**src/rtl/ex_stage_pkg.sv**
```systemverilog
// Shared constants for the RV32I execute stage: op classes, ALU function codes and
// the funct3/funct7 to ALU function mapping.
package ex_stage_pkg;

    localparam logic [2:0] OpReg    = 3'd0;
    localparam logic [2:0] OpImm    = 3'd1;
    localparam logic [2:0] OpLui    = 3'd2;
    localparam logic [2:0] OpAuipc  = 3'd3;
    localparam logic [2:0] OpJal    = 3'd4;
    localparam logic [2:0] OpJalr   = 3'd5;
    localparam logic [2:0] OpBranch = 3'd6;
    localparam logic [2:0] OpNop    = 3'd7;

    localparam logic [3:0] AluAdd  = 4'd0;
    localparam logic [3:0] AluSll  = 4'd1;
    localparam logic [3:0] AluSlt  = 4'd2;
    localparam logic [3:0] AluSltu = 4'd3;
    localparam logic [3:0] AluXor  = 4'd4;
    localparam logic [3:0] AluSrl  = 4'd5;
    localparam logic [3:0] AluOr   = 4'd6;
    localparam logic [3:0] AluAnd  = 4'd7;
    localparam logic [3:0] AluSub  = 4'd8;

    // Only register-register ops honour funct7b5 for subtract; branches always compare via sub.
    function automatic logic [3:0] alu_fn_map(input logic [2:0] op, input logic [2:0] funct3,
                                              input logic funct7b5);
        logic [3:0] fn;
        fn = AluAdd;
        if (op == OpBranch) begin
            fn = AluSub;
        end else if (op == OpReg || op == OpImm) begin
            if (funct3 == 3'd0 && op == OpReg && funct7b5) begin
                fn = AluSub;
            end else begin
                fn = {1'b0, funct3};
            end
        end
        return fn;
    endfunction

endpackage

```
**src/rtl/ex_stage_alu.sv**
```systemverilog
// Combinational RV32I ALU: add/sub, shifts, compares and bitwise ops with a zero flag.
module ex_stage_alu
    import ex_stage_pkg::*;
(
    input  logic [31:0] a,
    input  logic [31:0] b,
    input  logic [3:0]  fn,
    output logic [31:0] result,
    output logic        zero
);

    always_comb begin
        result = '0;
        case (fn)
            AluAdd:  result = a + b;
            AluSub:  result = a - b;
            AluSll:  result = a << b[4:0];
            AluSlt:  result = {31'b0, $signed(a) < $signed(b)};
            AluSltu: result = {31'b0, a < b};
            AluXor:  result = a ^ b;
            AluSrl:  result = a >> b[4:0];
            AluOr:   result = a | b;
            AluAnd:  result = a & b;
            default: result = '0;
        endcase
    end

    assign zero = (result == 32'd0);

endmodule

```
**src/rtl/ex_stage_branch_unit.sv**
```systemverilog
// Branch condition resolution; equality comes from the ALU zero flag on rs1 - rs2.
module ex_stage_branch_unit (
    input  logic [2:0]  funct3,
    input  logic [31:0] rs1,
    input  logic [31:0] rs2,
    input  logic        alu_zero,
    output logic        taken
);

    always_comb begin
        taken = 1'b0;
        case (funct3)
            3'd0:    taken = alu_zero;
            3'd1:    taken = !alu_zero;
            3'd4:    taken = $signed(rs1) < $signed(rs2);
            3'd5:    taken = $signed(rs1) >= $signed(rs2);
            3'd6:    taken = rs1 < rs2;
            3'd7:    taken = rs1 >= rs2;
            default: taken = 1'b0;
        endcase
    end

endmodule

```
**src/rtl/ex_stage.sv**
```systemverilog
// RV32I execute stage: operand select, ALU, branch/jump resolution and a one-deep
// valid/ready output register feeding writeback.
module ex_stage
    import ex_stage_pkg::*;
#(
    parameter logic [31:0] RESET_PC = 32'h0000_0000
) (
    input  logic        clk,
    input  logic        rst,
    input  logic        flush,
    input  logic        in_valid,
    output logic        in_ready,
    input  logic [31:0] in_pc,
    input  logic [2:0]  in_op,
    input  logic [2:0]  in_funct3,
    input  logic        in_funct7b5,
    input  logic [31:0] in_rs1,
    input  logic [31:0] in_rs2,
    input  logic [31:0] in_imm,
    input  logic [4:0]  in_rd,
    output logic        out_valid,
    input  logic        out_ready,
    output logic [31:0] out_result,
    output logic [4:0]  out_rd,
    output logic        out_we,
    output logic        redirect_valid,
    output logic [31:0] redirect_pc
);

    logic [31:0] op_x, op_y, alu_res, sra_res, exe_result, target;
    logic [3:0]  alu_fn;
    logic        alu_zero, br_taken, redirect, exe_we, accept;

    assign op_x   = (in_op == OpAuipc) ? in_pc : in_rs1;
    assign op_y   = (in_op == OpReg || in_op == OpBranch) ? in_rs2 : in_imm;
    assign alu_fn = alu_fn_map(in_op, in_funct3, in_funct7b5);

    ex_stage_alu u_alu (
        .a      (op_x),
        .b      (op_y),
        .fn     (alu_fn),
        .result (alu_res),
        .zero   (alu_zero)
    );

    ex_stage_branch_unit u_branch_unit (
        .funct3   (in_funct3),
        .rs1      (in_rs1),
        .rs2      (in_rs2),
        .alu_zero (alu_zero),
        .taken    (br_taken)
    );

    assign sra_res = $signed(op_x) >>> op_y[4:0];

    // SRA and SLTU are resolved here rather than trusting the ALU encoding for them.
    always_comb begin
        exe_result = alu_res;
        case (in_op)
            OpLui:         exe_result = in_imm;
            OpJal, OpJalr: exe_result = in_pc + 32'd4;
            OpReg, OpImm: begin
                if (in_funct3 == 3'd5 && in_funct7b5) begin
                    exe_result = sra_res;
                end else if (in_funct3 == 3'd3) begin
                    exe_result = {31'b0, op_x < op_y};
                end
            end
            default:       exe_result = alu_res;
        endcase
    end

    assign target   = (in_op == OpJalr) ? ((in_rs1 + in_imm) & ~32'd1) : (in_pc + in_imm);
    assign redirect = (in_op == OpJal) || (in_op == OpJalr) || (in_op == OpBranch && br_taken);
    assign exe_we   = (in_op != OpBranch) && (in_op != OpNop) && (in_rd != 5'd0);
    assign in_ready = !out_valid || out_ready;
    assign accept   = in_valid && in_ready && !flush;

    // redirect_valid only rises on the accept edge, so a stalled jump never re-pulses.
    always_ff @(posedge clk) begin
        if (rst) begin
            out_valid      <= 1'b0;
            out_we         <= 1'b0;
            out_result     <= '0;
            out_rd         <= '0;
            redirect_valid <= 1'b0;
            redirect_pc    <= RESET_PC;
        end else begin
            redirect_valid <= 1'b0;
            if (flush) begin
                out_valid <= 1'b0;
                out_we    <= 1'b0;
            end else if (accept) begin
                out_valid      <= 1'b1;
                out_we         <= exe_we;
                out_result     <= exe_result;
                out_rd         <= in_rd;
                redirect_valid <= redirect;
                if (redirect) begin
                    redirect_pc <= target;
                end
            end else if (out_ready) begin
                out_valid <= 1'b0;
            end
        end
    end

endmodule

```
**config.mk**
```make
export PLATFORM = asap7
export DESIGN_NAME = ex_stage
export DESIGN_NICKNAME = d
export VERILOG_FILES = /design/src/rtl/ex_stage_pkg.sv /design/src/rtl/ex_stage_alu.sv /design/src/rtl/ex_stage_branch_unit.sv /design/src/rtl/ex_stage.sv
export SDC_FILE = /design/constraint.sdc
export NUM_CORES = 1
export LEC_CHECK = 0
export ABC_CLOCK_PERIOD_IN_PS = 3020
export BUFFER_PORTS_ARGS = -buffer_cell BUFx3_ASAP7_75t_R
export CAP_MARGIN = 20
export CORE_MARGIN = 1.2
export CORE_UTILIZATION = 60
export CORNER = WC
export CTS_CLUSTER_SIZE = 10
export DETAILED_ROUTE_END_ITERATION = 10
export PLACE_DENSITY = 0.91
export SKIP_LAST_GASP = 1
export SLEW_MARGIN = 5
export SYNTH_ARGS = -nofsm -noshare
export SYNTH_HDL_FRONTEND = slang
export SYNTH_SLANG_ARGS = --single-unit
```
**constraint.sdc**
```tcl
# times in ps, capacitances in fF
create_clock -name clk -period 3020 [get_ports clk]
set_input_delay 302 -clock clk [delete_from_list [all_inputs] [get_ports clk]]
set_output_delay 302 -clock clk [all_outputs]
set_load 1 [all_outputs]
```
Word-level counts from Yosys, hierarchy flattened --
Cells that the tools add are included.
Operators by class: $mul 0, shifts and indexed selects 3, div/mod/pow operators 0, reduce and logical (&&, ||, !) cells 28, add/sub/neg operators 5, mux-type cells 13, order comparisons 6, equal/unequal tests 22, bitwise operators 5
Operators with widths (count):
- 32-bit one-hot mux with 9 select lines | 1
- 32-bit 2-to-1 mux | 5
- 32-bit less-than comparator | 4
- 32-bit adder | 3
- 32-bit one-hot mux with 3 select lines | 1
- 32-bit greater-or-equal comparator | 2
- 32-bit by 3-bit adder with 32-bit output (second input constant) | 1
- 32-bit bitwise AND | 1
- 32-bit zero test | 1
- 32-bit bitwise OR | 1
- 32-bit by 5-bit left shift with 32-bit output | 1
- 32-bit by 5-bit >> shifter with 32-bit output | 1
- 32-bit by 5-bit >>> shifter with 32-bit output | 1
- 32-bit subtractor | 1
- 32-bit XOR | 1
- 3-bit == test (second input constant) | 7
- 4-bit by 3-bit == test with 1-bit output (second input constant) | 4
- 4-bit 2-to-1 mux | 3
- 3-bit by 2-bit == test with 1-bit output (second input constant) | 3
- 4-bit by 2-bit == test with 1-bit output (second input constant) | 2
- 1-bit logical AND | 8
- 3-bit by 1-bit == test with 1-bit output (second input constant) | 2
- 3-bit zero test | 2
- 3-bit != test (second input constant) | 2
- 14 further kinds | 24
Word-level totals: output and inout bits 73, RAM bits 0, word-level logic and storage cells 88, memories kept 0, flip-flop bits (word level) 72, bits in read-only memories 0, input port bits 145, latch bits 0

Depth between registers and ports, before layout --
Gate-level depths: netlist of run 1.
word-level depth 14, gate-level depth with buffers 27, depth with buffers taken out 22

Hierarchy --
A second synthesis of run 1 with hierarchy kept.
Unflattened totals: cell total of the unflattened synthesis 3526, area, all modules 378.147 µm²
By module, submodules not included:
- ex_stage | area each 197.661 µm², sequential area each 20.995 µm², instances 1, cells an instance 1788
- ex_stage_alu | area each 161.736 µm², sequential area each 0.000 µm², instances 1, cells an instance 1562
- ex_stage_branch_unit | area each 18.750 µm², sequential area each 0.000 µm², instances 1, cells an instance 176

Least setup slack after synthesis of run 1 --
Ideal clock, no wire load.
kind input port to flip-flop, start point input in_op[2], end point register redirect_pc[10], data required time 2992.7 ps, buffers on the path 7, stages 26, setup slack 1524.0 ps, setup time 27.3 ps, arrival time 1468.7 ps, cells stage by stage XOR2x2 BUFx6f OR3x1 NAND2x1 BUFx2 BUFx2 BUFx2 NAND2x1 FAx1 INVx1 AO221x1 AO211x2 OA211x2 XNOR2x2 AO32x1 OR2x2 OR5x1 OR5x1 OR5x1 OA21x2 AO21x2 BUFx12f BUFx12f NAND2x1 OA211x2 BUFx3
On the way: longest elaborated chain between the ends 14, elaborated cells on any way between the ends 42, classes of those cells add/sub (2); order compare (2); eq/ne (13); shift (2); mux (8); bitwise (3); reduce/logical (12)
Ends and longest elaborated chain:
- from (decl) | line ex_stage.sv:14 | input logic [2:0] in_op,
- branches (longest 14 deep; another with 32-bit subtractor)
- to (signal assigned) | line ex_stage.sv:100 | redirect_pc <= target;
- to (decl) | line ex_stage.sv:27 | output logic [31:0] redirect_pc
Parallel ways; which one is timed is not known. A chain may end at the register's enable or synchronous reset.

Final worst setup path of run 1 --
start point input in_op[2], end point register redirect_pc[1]
Same word-level chain as after synthesis.

==> results.txt, run 1 <==
For this run, the slowest stage of the critical path takes 151 ps. Total power for the finished layout comes to 0.203 mW. The final setup skew came out at 5.77 ps.

Timing would allow up to 542 MHz. The post-CTS setup-driven buffer insertion count came out at 0. In the post-synthesis netlist, the cell with the most instances is BUFx2_ASAP7_75t_R. The measured slew at the worst slew-check pin came out at 280 ps. The final instance area came out at 333 sq um.

The area of the mapped netlist is 329 sq um. STA classifies the critical path endpoint as a register. The core utilization of the finished layout is approximately 60%.

Global routing used 19.2% of the available tracks. The die outline width came out at 25.8 um. The total of cells resized after clock tree synthesis is 0. Relative to the synthesized area, the layout overhead comes to 1.37%.

The leading area contributor after synthesis is AO221x1_ASAP7_75t_R. The first-iteration detailed-routing DRC count is roughly 1500. Wires add up to roughly 11000 um.

The clock transition time at the flip-flop clock pins of the worst setup and hold paths came out at 27 ps. The first-pass GRT wire length came out at around 16000 um. The initial core utilization came out at slightly above 60%. The placeable core region is ~540 sq um. The post-detailed-placement half-perimeter wirelength came out at roughly 9000 um.

The area enclosed by the die boundary is around 670 sq um. The average via count per standard cell came out at 10.7. Counting the buffers created by CTS gives 9. The number of hold buffers added after CTS is 0.

After synthesis, the cell types taking the most area are AO221x1_ASAP7_75t_R (7.5%), XNOR2x2_ASAP7_75t_R (7.4%), AO21x1_ASAP7_75t_R (7.1%). The number of detailed-routing iterations run before antenna repair came out at 5. The clock latency on the worst-skew pair came out at 83 ps.

The number of design rule violations left after detail routing is 0. The final count of negative-setup-slack endpoints came out at 0. Pin placement for this block handled 218 I/O pins. In this run the worst hold path is classified as register to register. CTS placed an instance of BUFx8_ASAP7_75t_R at the clock tree root. Entering global routing, the biggest net connects 68 pins. The number of maximum-capacitance constraint violations came out at 0. The required time reported for the critical path endpoint came out at 3080 ps.

The run finished with clean final reports. The analysis attributes to cell leakage a power of 3730 nW. Setup repair after global routing left no endpoint under its margin. The shortest clock period the worst path allows after layout is 1846 ps. The mean area per synthesized cell came out at 0.110 sq um. The critical path goes through BUFx3 > XOR2x2 > OR3x1 > BUFx2 > AND2x4 > INVx1 > BUFx2 > OA33x2 > NAND2x1 > XNOR2x2 > AO221x1 > AO221x1 > OR4x1 > OR5x1 > OR5x1 > OR5x1 > OAI21x1 > AO21x2 > BUFx2 > OA211x2. The repair_antennas step left the layout with diodes totalling 0. The relative slew slack is 12.5%. The detailed-route via count came out at 33100. The number of H-tree levels is 3.

After detailed routing, the average wire length per cell comes to ~3.7 um. The cell area after placement came out at between 300 and 400 sq um. In this run the power density over the cells is 608 nW/um^2.

The height of the chip came out at 25.8 um. The gate count after technology mapping came out at ~3000. Synthesis inferred 72 register bits. IR analysis of the VDD net gives a maximum drop of 0.309 mV. The number of different library cells used by synthesis comes to 48. The worst setup path is launched from a primary input. Cells with a size suffix above 1 make up 46.9% of the layout. The maximum number of buffers from clock root to sink came out at 2. The critical-path maximum fanout is 46. The yosys synthesis warning count came out at 1.

The final setup TNS is 0 ps. The final global-route overflow total came out at 0. TritonCTS built the clock tree.

The synthesized design devotes to its leading area cell type under 10% of total area. The sequential area share after synthesis came out at approximately 6.4%. The slowest stage of the critical path belongs to the cell XOR2x2_ASAP7_75t_R. By startpoint and endpoint, the worst setup path is classified as primary input to register. The cell family with the largest share of critical-path delay is simple AND/OR/NAND/NOR gates.

In the synthesized netlist, the cells that appear most often are BUFx2_ASAP7_75t_R (272), AO21x1_ASAP7_75t_R (265), AND2x2_ASAP7_75t_R (215). The TritonCTS sink count is just over 70. The count of input and output buffers came out at ~220. The fill cell instance count of the final layout is 2473. The ratio of final minimum period to clock period came out at 61.1%. The number of nets in the synthesized netlist is 3138. The most common flop cell mapped by yosys is DFFHQNx1_ASAP7_75t_R.

The via count of the first global-routing pass came out at 27600. The total number of nets in the final design came out at 3076. The number of routed nets with antenna violations is 0. The number of rows created at floorplan came out at 86. The global placement routability congestion is ~0.78. The buffering stage count on the worst path with inverters included is 5. The final-report max-slew violation count came to 0. Counting flops with an async set or reset pin after synthesis yields a share of 0%. The count of endpoints failing hold in the final timing report came out at 0. The data arrival time of the critical path came out at 1906 ps.
## logic make-up after synthesis
family	share of synthesized area (%)
AO/OA/AOI/OAI	42.5
AND/OR/NAND/NOR	24.9
buffers and inverters	10.2
XOR/XNOR	11.5
adder cells (fa/ha/maj)	4.55
flip-flops	6.39
## worst register-to-register path, stage delays in order, from the launching register on
cell,delay [ps]
DFFHQNx1_ASAP7_75t_R,86
NOR2x1_ASAP7_75t_R,32
OR3x1_ASAP7_75t_R,57
OR3x1_ASAP7_75t_R,50
AO21x2_ASAP7_75t_R,107
BUFx2_ASAP7_75t_R,142
NAND2x1_ASAP7_75t_R,60
OA211x2_ASAP7_75t_R,47
## registers in the layout, summed over array words and instances (netlist names)
signal          flops
out_result         32
redirect_pc        32
out_rd              5
out_valid           1
out_we              1
redirect_valid      1
## routing by layer
metal | vias up | track usage (%) | wire (um)
M7 | - | 0.359 | 27
M6 | 12 | 0.659 | 140
M5 | 126 | 8.38 | 936
M4 | 981 | 11.1 | 2570
M3 | 4604 | 36.8 | 4960
M2 | 16400 | 37.6 | 2720
M1 | 10900 | - | -
## stage by stage
stage          std cells  worst slack [ps]  hold slack, ps
2_1_floorplan       2986              1524             104
3_3_place_gp        3083              1179             100
3_5_place_dp        3083              1154             102
4_1_cts             3099              1241             103
5_1_grt             3101              1181             108
6_report            3101              1174             103
## path summary, 6_finish.rpt
check                               from                      endpoint  slack, ps  cells past startpoint
setup reg to reg  out_valid$_SDFFE_PP0P_  redirect_pc[10]$_SDFFE_PP0P_       2418                      7
hold / removal       out_we$_SDFFE_PP0P_           out_we$_SDFFE_PP0P_        103                      2
setup / recovery                in_op[2]   redirect_pc[1]$_SDFFE_PP0P_       1174                     20
hold reg to reg      out_we$_SDFFE_PP0P_           out_we$_SDFFE_PP0P_        103                      2
## layout by cell type, fill, tap and decap left out, types with 26 or more instances in the layout
master	Yosys	layout
INVx1_ASAP7_75t_R	185	183
XNOR2x2_ASAP7_75t_R	151	151
BUFx3_ASAP7_75t_R	39	220
MAJx2_ASAP7_75t_R	103	103
OAI21x1_ASAP7_75t_R	79	79
OR2x2_ASAP7_75t_R	90	90
AND4x1_ASAP7_75t_R	44	44
NOR2x1_ASAP7_75t_R	59	59
AO32x1_ASAP7_75t_R	26	26
OA22x2_ASAP7_75t_R	26	26
OR4x1_ASAP7_75t_R	68	68
OA21x2_ASAP7_75t_R	195	195
AO221x1_ASAP7_75t_R	170	170
AND2x2_ASAP7_75t_R	215	215
AOI22x1_ASAP7_75t_R	32	32
OR3x1_ASAP7_75t_R	112	112
BUFx2_ASAP7_75t_R	272	28
XOR2x2_ASAP7_75t_R	82	82
AO22x1_ASAP7_75t_R	33	33
OA211x2_ASAP7_75t_R	178	178
AO21x1_ASAP7_75t_R	265	265
AOI21x1_ASAP7_75t_R	49	49
DFFHQNx1_ASAP7_75t_R	72	72
NAND2x1_ASAP7_75t_R	172	172
AND3x1_ASAP7_75t_R	107	107
## power by group
group	switching [mW]	internal [mW]	leakage [nW]	total (mW)
combinational	0.0793	0.0727	3490	0.155
clock	0.0100	0.0124	52.2	0.0225
sequential	0.000516	0.0240	192	0.0247
total	0.0898	0.109	3730	0.203
## cell type report
| class | instances | area, sq um | area share [%] |
|---|---|---|---|
| Tap cell | 172 | 5.02 | 1.50 |
| Clock inverter | 5 | 0.919 | 0.276 |
| Multi-Input combinational cell | 2405 | 274 | 82.3 |
| Timing Repair Buffer | 251 | 21.9 | 6.56 |
| Clock buffer | 11 | 2.22 | 0.665 |
| Inverter | 185 | 8.12 | 2.44 |
| Sequential cell | 72 | 21.0 | 6.30 |
(Power assumes the default switching activity.)
==> inputs of run 2 (changes only) <==
--- a/config.mk
+++ b/config.mk
@@ -5,15 +5,15 @@
 export SDC_FILE = /design/constraint.sdc
 export NUM_CORES = 1
 export LEC_CHECK = 0
-export ABC_CLOCK_PERIOD_IN_PS = 3020
+export ABC_CLOCK_PERIOD_IN_PS = 1500
 export BUFFER_PORTS_ARGS = -buffer_cell BUFx3_ASAP7_75t_R
 export CAP_MARGIN = 20
 export CORE_MARGIN = 1.2
-export CORE_UTILIZATION = 60
+export CORE_UTILIZATION = 57
 export CORNER = WC
 export CTS_CLUSTER_SIZE = 10
 export DETAILED_ROUTE_END_ITERATION = 10
-export PLACE_DENSITY = 0.91
+export PLACE_DENSITY = 0.9
 export SKIP_LAST_GASP = 1
 export SLEW_MARGIN = 5
 export SYNTH_ARGS = -nofsm -noshare
==> constraint.sdc (replaced) <==
# times in ps, capacitances in fF
create_clock -name clk -period 1500 [get_ports clk]
set_input_delay 150 -clock clk [delete_from_list [all_inputs] [get_ports clk]]
set_output_delay 150 -clock clk [all_outputs]
set_load 1 [all_outputs]
==> run 2 against run 1 <==
Effect of this change:
- first-iteration DRC count is 2.9% higher
- clock-buffer cell count is 4 higher
- final area is 0.35% higher
- sequential cell count stayed put
- via count is 0.64% lower
- register-to-register slack worse by 1500 ps
- combinational power is 100% higher
- non-clock buffer count is 11 higher
- highest routed layer unchanged
- sequential share of layout area hardly changed
- critical path depth stayed put
- sequential power is 100% higher
==> results.txt, run 2 (synthesis results as in run 1) <==
The flow ran to the end, and the final reports show no timing, DRC or antenna violations. The area growth from synthesis to layout is 1.73%. The via count of the first global-routing pass is 27000. Global routing used between 10% and 20% of the available tracks across all layers. The top cell types in the final layout, fill and taps aside, are AO21x1_ASAP7_75t_R (265), BUFx3_ASAP7_75t_R (222), AND2x2_ASAP7_75t_R (215), OA21x2_ASAP7_75t_R (195), INVx1_ASAP7_75t_R (183).

The leakage power is 3770 nW. The number of routed nets with antenna violations came out at 0. The final count of negative-setup-slack endpoints came out at 0. Pin placement for this block handled roughly 220 I/O pins. The final-report max-slew violation count came out at 0.

The TritonCTS sink count came out at 72. The required time reported for the critical path endpoint came out at 1563 ps. Including well taps, the total number of placed cells is 3100.

The detailed-route via count is 32800. TritonCTS built the clock tree. The number of maximum-capacitance constraint violations came out at 0. Timing would allow up to 763 MHz.

For the final database, setup skew stands at 3.93 ps. The fraction of layout cells with a size suffix above 1 came out at 47.1%. STA classifies the critical path startpoint as a primary input. The global placement routability congestion came out at roughly 0.8.

The die outline width came out at 26.4 um. Leaving out fill and tap cells, the most frequent cell in the layout is AO21x1_ASAP7_75t_R. The area enclosed by the die boundary is between 600 and 700 sq um. The number of H-tree levels came out at 3. The first-iteration detailed-routing DRC count came out at 1546. The number of setup buffers added after CTS is 0. The worst setup path is of the primary input to register kind.

The final setup TNS is 0 ps. The initial core utilization is 57.8%. The relative slew slack is 9.11%.

The min-delay analysis places its worst path in the category primary input to register. After legalization and detailed placement, the total HPWL measured 8990 um. The ratio of final minimum period to clock period is between 80% and 90%. The diode insertion count for antenna repair is 0. The core region is 568 sq um. Clock latency on the worst-skew pair, taken at its later pin, is roughly 83 ps.

The largest registers in the layout are out_result x32, redirect_pc x32, out_rd x5. Setup repair after global routing left no endpoint under its margin. For this run, design rule violations remaining after detail routing come to 0. The number of buffers added by the clock tree synthesis step came out at 9. The clock transition time at the flip-flop clock pins of the worst setup and hold paths is 25 ps. The number of detailed-routing iterations run before antenna repair is 6. The largest net degree at the start of global routing is 73. Hold repair after CTS inserted 0 buffers. The post-layout instance count excluding filler cells is 3116. The worst setup path is captured at a register. The worst-case IR drop observed on VDD is 0.568 mV.

The ratio of total power to cell area came out at 1230 nW/um^2. The count of endpoints failing hold in the final timing report is 0. Hold timing on the final database bottoms out at a slack of 89.4 ps. Counting I/O delays and the setup requirement, the final critical path takes 1310 ps. The root buffer cell chosen for the clock tree is BUFx8_ASAP7_75t_R. The count of input and output buffers is 217.

The average via count per standard cell came out at ~11. The routed length per instance is 3.63 um. The final global-route overflow total came out at 0. The total wire length after detailed routing is 11300 um. The core utilization of the finished layout came out at 58.8%. The critical-path maximum fanout is 72.

The total of cells resized after clock tree synthesis came out at 0. The total number of nets in the final design is between 3000 and 4000. The first global-routing pass estimated 16200 um of wire. The die is roughly 26 um tall. The maximum number of buffers from clock root to sink is 2. The measured slew at the worst slew-check pin came out at between 200 and 300 ps. The total power consumption of the routed design came out at 0.411 mW. The number of rows created at floorplan is 88.

The data arrival time of the critical path is ~1400 ps.
run 2: cell count changes in the layout (fill, tap and decap cells not counted), sizes merged:
cell / before / now
INV: 188 / 186
CKINVDC: 2 / 0
BUF: 262 / 277
run 2: metal layers:
layer / track usage [%] / wire length (um)
M2: 37.6 / 2830
M3: 35.1 / 4910
M4: 11.3 / 2640
M5: 6.33 / 789
M6: 0.115 / 136
M7: 0 / 4
run 2: area by class of cell:
type | instances | area [sq um]
clock buffer | 15 | 3.09
clock inverter | 1 | 0.0729
fill | 2745 | 234
inverter | 185 | 8.12
multi-input combinational | 2405 | 274
sequential | 72 | 21.0
tap | 176 | 5.13
timing repair buffer | 262 | 22.9
run 2: critical path: stages:
cell and delay (ps):
BUFx3_ASAP7_75t_R 26, BUFx6f_ASAP7_75t_R 78, NOR2x1_ASAP7_75t_R 114, AND4x1_ASAP7_75t_R 54, BUFx2_ASAP7_75t_R 81, INVx1_ASAP7_75t_R 139, NAND2x1_ASAP7_75t_R 32, OA21x2_ASAP7_75t_R 35
OA21x2_ASAP7_75t_R 39, AO21x1_ASAP7_75t_R 33, AO221x1_ASAP7_75t_R 46, AO221x1_ASAP7_75t_R 54, OR3x1_ASAP7_75t_R 47, OR5x1_ASAP7_75t_R 76, OR5x1_ASAP7_75t_R 83, OA21x2_ASAP7_75t_R 41
AO21x2_ASAP7_75t_R 73, BUFx6f_ASAP7_75t_R 64, NAND2x1_ASAP7_75t_R 26, OA211x2_ASAP7_75t_R 41
run 2: worst paths after layout:
| kind | startpoint | end | slack (ps) | cells after the start |
|---|---|---|---|---|
| max | in_op[2] | redirect_pc[31]$_SDFFE_PP0P_ | 190 | 20 |
| min | rst | redirect_pc[0]$_SDFFE_PP0P_ | 89 | 2 |
| max reg2reg | out_valid$_SDFFE_PP0P_ | redirect_pc[31]$_SDFFE_PP0P_ | 912 | 8 |
| min reg2reg | out_we$_SDFFE_PP0P_ | out_we$_SDFFE_PP0P_ | 101 | 2 |
run 2: power breakdown:
group | switching, mW | internal [mW] | total, mW
clock network | 0.0190 | 0.0328 | 0.0519
registers | 0.00104 | 0.0484 | 0.0496
logic | 0.160 | 0.147 | 0.310
run 2: through the flow:
step	cell area [sq um]	worst slack [ps]
4_1_cts	334	238
5_1_grt	334	194
2_1_floorplan	329	156
3_5_place_dp	331	147
6_report	334	190
3_3_place_gp	331	160
==> inputs of run 3 (changes only) <==
--- a/config.mk
+++ b/config.mk
@@ -8,7 +8,7 @@
 export ABC_CLOCK_PERIOD_IN_PS = 1500
 export BUFFER_PORTS_ARGS = -buffer_cell BUFx3_ASAP7_75t_R
 export CAP_MARGIN = 20
-export CORE_MARGIN = 1.2
+export CORE_MARGIN = 0.5
 export CORE_UTILIZATION = 57
 export CORNER = WC
 export CTS_CLUSTER_SIZE = 10
==> run 3 against run 2 <==
Effect of this change:
- clock skew is 1.6 ps higher
- highest routed layer unchanged
- clock power is 3% higher
- critical endpoint is now redirect_pc[3]$_SDFFE_PP0P_
- largest cell class unchanged
- critical path type unchanged
- wire length is 1.8% lower
==> results.txt, run 3 (synthesis results as in run 1) <==
The count of endpoints failing hold in the final timing report came out at 0. The final count of negative-setup-slack endpoints is 0. The global-route total usage across every layer is between 20 and 25%. The final global-route overflow total came out at 0. The relative slew slack is between 10% and 20%. The number of H-tree levels came out at 3.

The fraction of layout cells with a size suffix above 1 came out at 47.1%. 0 antenna diodes ended up in the layout. The detailed-route via count came out at 32700. The M4 track utilization from global routing came out at a little over a tenth. The total of cells resized after clock tree synthesis came out at 0. The kind of cell with the highest combined delay along the critical path is simple AND/OR/NAND/NOR gates.

At the pin with the least slew margin, the transition time is 258 ps. The core region is between 500 and 600 sq um. The required time reported for the critical path endpoint is around 1600 ps.

For this run, global-route usage on M2 was measured as 42.1%. The number of maximum-capacitance constraint violations came out at 0. The clock transition time at the flip-flop clock pins of the worst setup and hold paths came out at between 20 and 30 ps. The global placement routability congestion is 0.838.

The height of the chip is around 25 um. The I/O pin count is 218. The startpoint of the lowest-slack hold path is rst. Global routing used between 30% and 40% of the available M3 tracks.

The final-report max-slew violation count is 0. For this run, the detailed router's first-pass iteration total came to 5. The cell sitting at the root of the clock tree is a BUFx8_ASAP7_75t_R. Dividing the final minimum period by the clock period gives 91.0%. Summed over all cells, the static leakage comes to 3760 nW. Post-CTS timing repair inserted 0 buffers for setup. The highest-delay cell along the critical path is NOR2x1_ASAP7_75t_R. The worst setup path is captured at a register. The via count of the first global-routing pass came out at approximately 27000. The layout-stage area growth over the synthesis result is 1.70%. The post-detailed-placement half-perimeter wirelength came out at 8810 um.

The worst hold path passes through 2 cells. The die outline width came out at about 25 um. The total wire length after detailed routing is 11100 um. The TritonCTS sink count came out at slightly above 70. The final setup skew is 5.49 ps. Entering global routing, the biggest net connects 69 pins. In this run the critical register-to-register path is captured at out_result[18]$_SDFFE_PP0P_.

The top cell types in the final layout, fill and taps aside, are AO21x1_ASAP7_75t_R (265), BUFx3_ASAP7_75t_R (224), AND2x2_ASAP7_75t_R (215), OA21x2_ASAP7_75t_R (195), INVx1_ASAP7_75t_R (183). Excluding fillers, the count of instances in the completed layout stands at between 3000 and 4000. The first-iteration detailed-routing DRC count is ~1300. The routed design could run at a clock period as short as ~1400 ps. The final setup TNS is 0 ps. The buffering stage count on the worst path with inverters included came out at 4.

In the final layout, the registers with the most flip-flops are out_result x32, redirect_pc x32, out_rd x5. In this run the critical register-to-register path is launched from out_valid$_SDFFE_PP0P_. The path category of the worst min-delay check is primary input to register.

Across all register-to-register paths, the minimum setup slack is between 900 and 1000 ps. The number of cells on the worst reg-to-reg path is 7. Setup repair after global routing left no endpoint under its margin.

The number of design rule violations left after detail routing is 0. After detailed placement, the design holds a cell count of 3097. The number of routed nets with antenna violations is 0. The most common cell type on the critical path is OR5x1_ASAP7_75t_R.

The area enclosed by the die boundary is between 600 and 700 sq um. The initial core utilization came out at 57.7%. In this run, CTS created clock tree buffers numbering 9. The number of rows created at floorplan is 88. The capture endpoint of the worst hold path is redirect_pc[0]$_SDFFE_PP0P_. The largest single stage delay on the critical path is 133 ps. The number of hold buffers added after CTS came out at 0. The class of the most critical setup path is primary input to register.

The worst setup path is launched from a primary input. TritonCTS built the clock tree. The maximum number of buffers from clock root to sink came out at 2. Power spread over the standard cell area amounts to 1230 nW/um^2. The count of input and output buffers came out at 217. The average via count per standard cell came out at 10.5. The run finished with clean final reports.

Leaving out fill and tap cells, the most frequent cell in the layout is AO21x1_ASAP7_75t_R. The peak clock frequency supported by timing came out at 733 MHz. The data arrival time of the critical path came out at 1428 ps.

The first-pass GRT wire length is ~16000 um. The total number of nets in the final design is 3084. In this run the worst path has a maximum fanout of 64.

VDD sags by at most approximately 0.63 mV. The global routing stage identified its most utilized layer as M2. The routed length per instance came out at 3.57 um. The signal on the critical path passes through BUFx3 > BUFx5 > NOR2x1 > AND3x1 > AO33x2 > AOI21x1 > BUFx2 > AO221x1 > AO21x1 > AO221x1 > OR4x1 > OR5x1 > OR5x1 > OR5x1 > OA21x2 > AO21x2 > BUFx6f > NAND2x1 > OA211x2.

The clock latency on the worst-skew pair came out at 83 ps.
run 3: cell count changes in the layout (fill, tap and decap cells not counted), sizes merged:
cell	previous run	this run
BUF	277	271
INV	186	188
CKINVDC	0	1
run 3: worst reg2reg max path, stage delays in order (launching register included):
cell                  delay, ps
DFFHQNx1_ASAP7_75t_R         86
NOR2x1_ASAP7_75t_R           33
OR3x1_ASAP7_75t_R           103
BUFx2_ASAP7_75t_R           103
AO221x1_ASAP7_75t_R          90
AO21x1_ASAP7_75t_R           41
AO21x1_ASAP7_75t_R           45
OA211x2_ASAP7_75t_R          59
run 3: worst max path at each step:
stage | cells past startpoint | slack, ps | start | endpoint
final | 19 | 135 | in_op[2] | redirect_pc[3]$_SDFFE_PP0P_
after global routing | 19 | 163 | in_op[2] | redirect_pc[3]$_SDFFE_PP0P_
after CTS | 19 | 252 | in_op[1] | redirect_pc[3]$_SDFFE_PP0P_
after detailed placement | 22 | 162 | in_op[1] | redirect_pc[3]$_SDFFE_PP0P_
after global placement | 19 | 173 | in_op[1] | redirect_pc[3]$_SDFFE_PP0P_
after floorplan | 26 | 156 | in_op[2] | redirect_pc[10]$_SDFFE_PP0P_
run 3: routing by layer:
metal	up-vias	wire (um)
M6	26	148
M2	16200	2780
M7	-	66
M1	10900	-
M4	822	2540
M3	4530	4790
M5	139	786
run 3: where the power goes:
group | internal (mW) | switching [mW]
Combinational | 0.146 | 0.160
Sequential | 0.0484 | 0.00101
Clock | 0.0330 | 0.0205
run 3: metrics by stage:
stage | area, sq um | hold WS [ps] | utilization [%] | worst slack, ps | power (mW)
detailed placement | 331 | 103 | 58.1 | 162 | 0.349
global route | 334 | 90.5 | 58.7 | 163 | 0.417
finish | 334 | 93.0 | 58.7 | 135 | 0.413
CTS | 334 | 91.0 | 58.7 | 252 | 0.402
floorplan | 329 | 104 | - | 156 | 0.307
global placement | 331 | 102 | 58.1 | 173 | 0.347
run 3: cell type report:
class / count / area (sq um)
Multi-Input combinational cell: 2405 / 274
Fill cell: 2624 / 235
Timing Repair Buffer: 259 / 22.5
Sequential cell: 72 / 21.0
Inverter: 185 / 8.12
Tap cell: 176 / 5.13
Clock buffer: 12 / 2.89
Clock inverter: 4 / 0.612
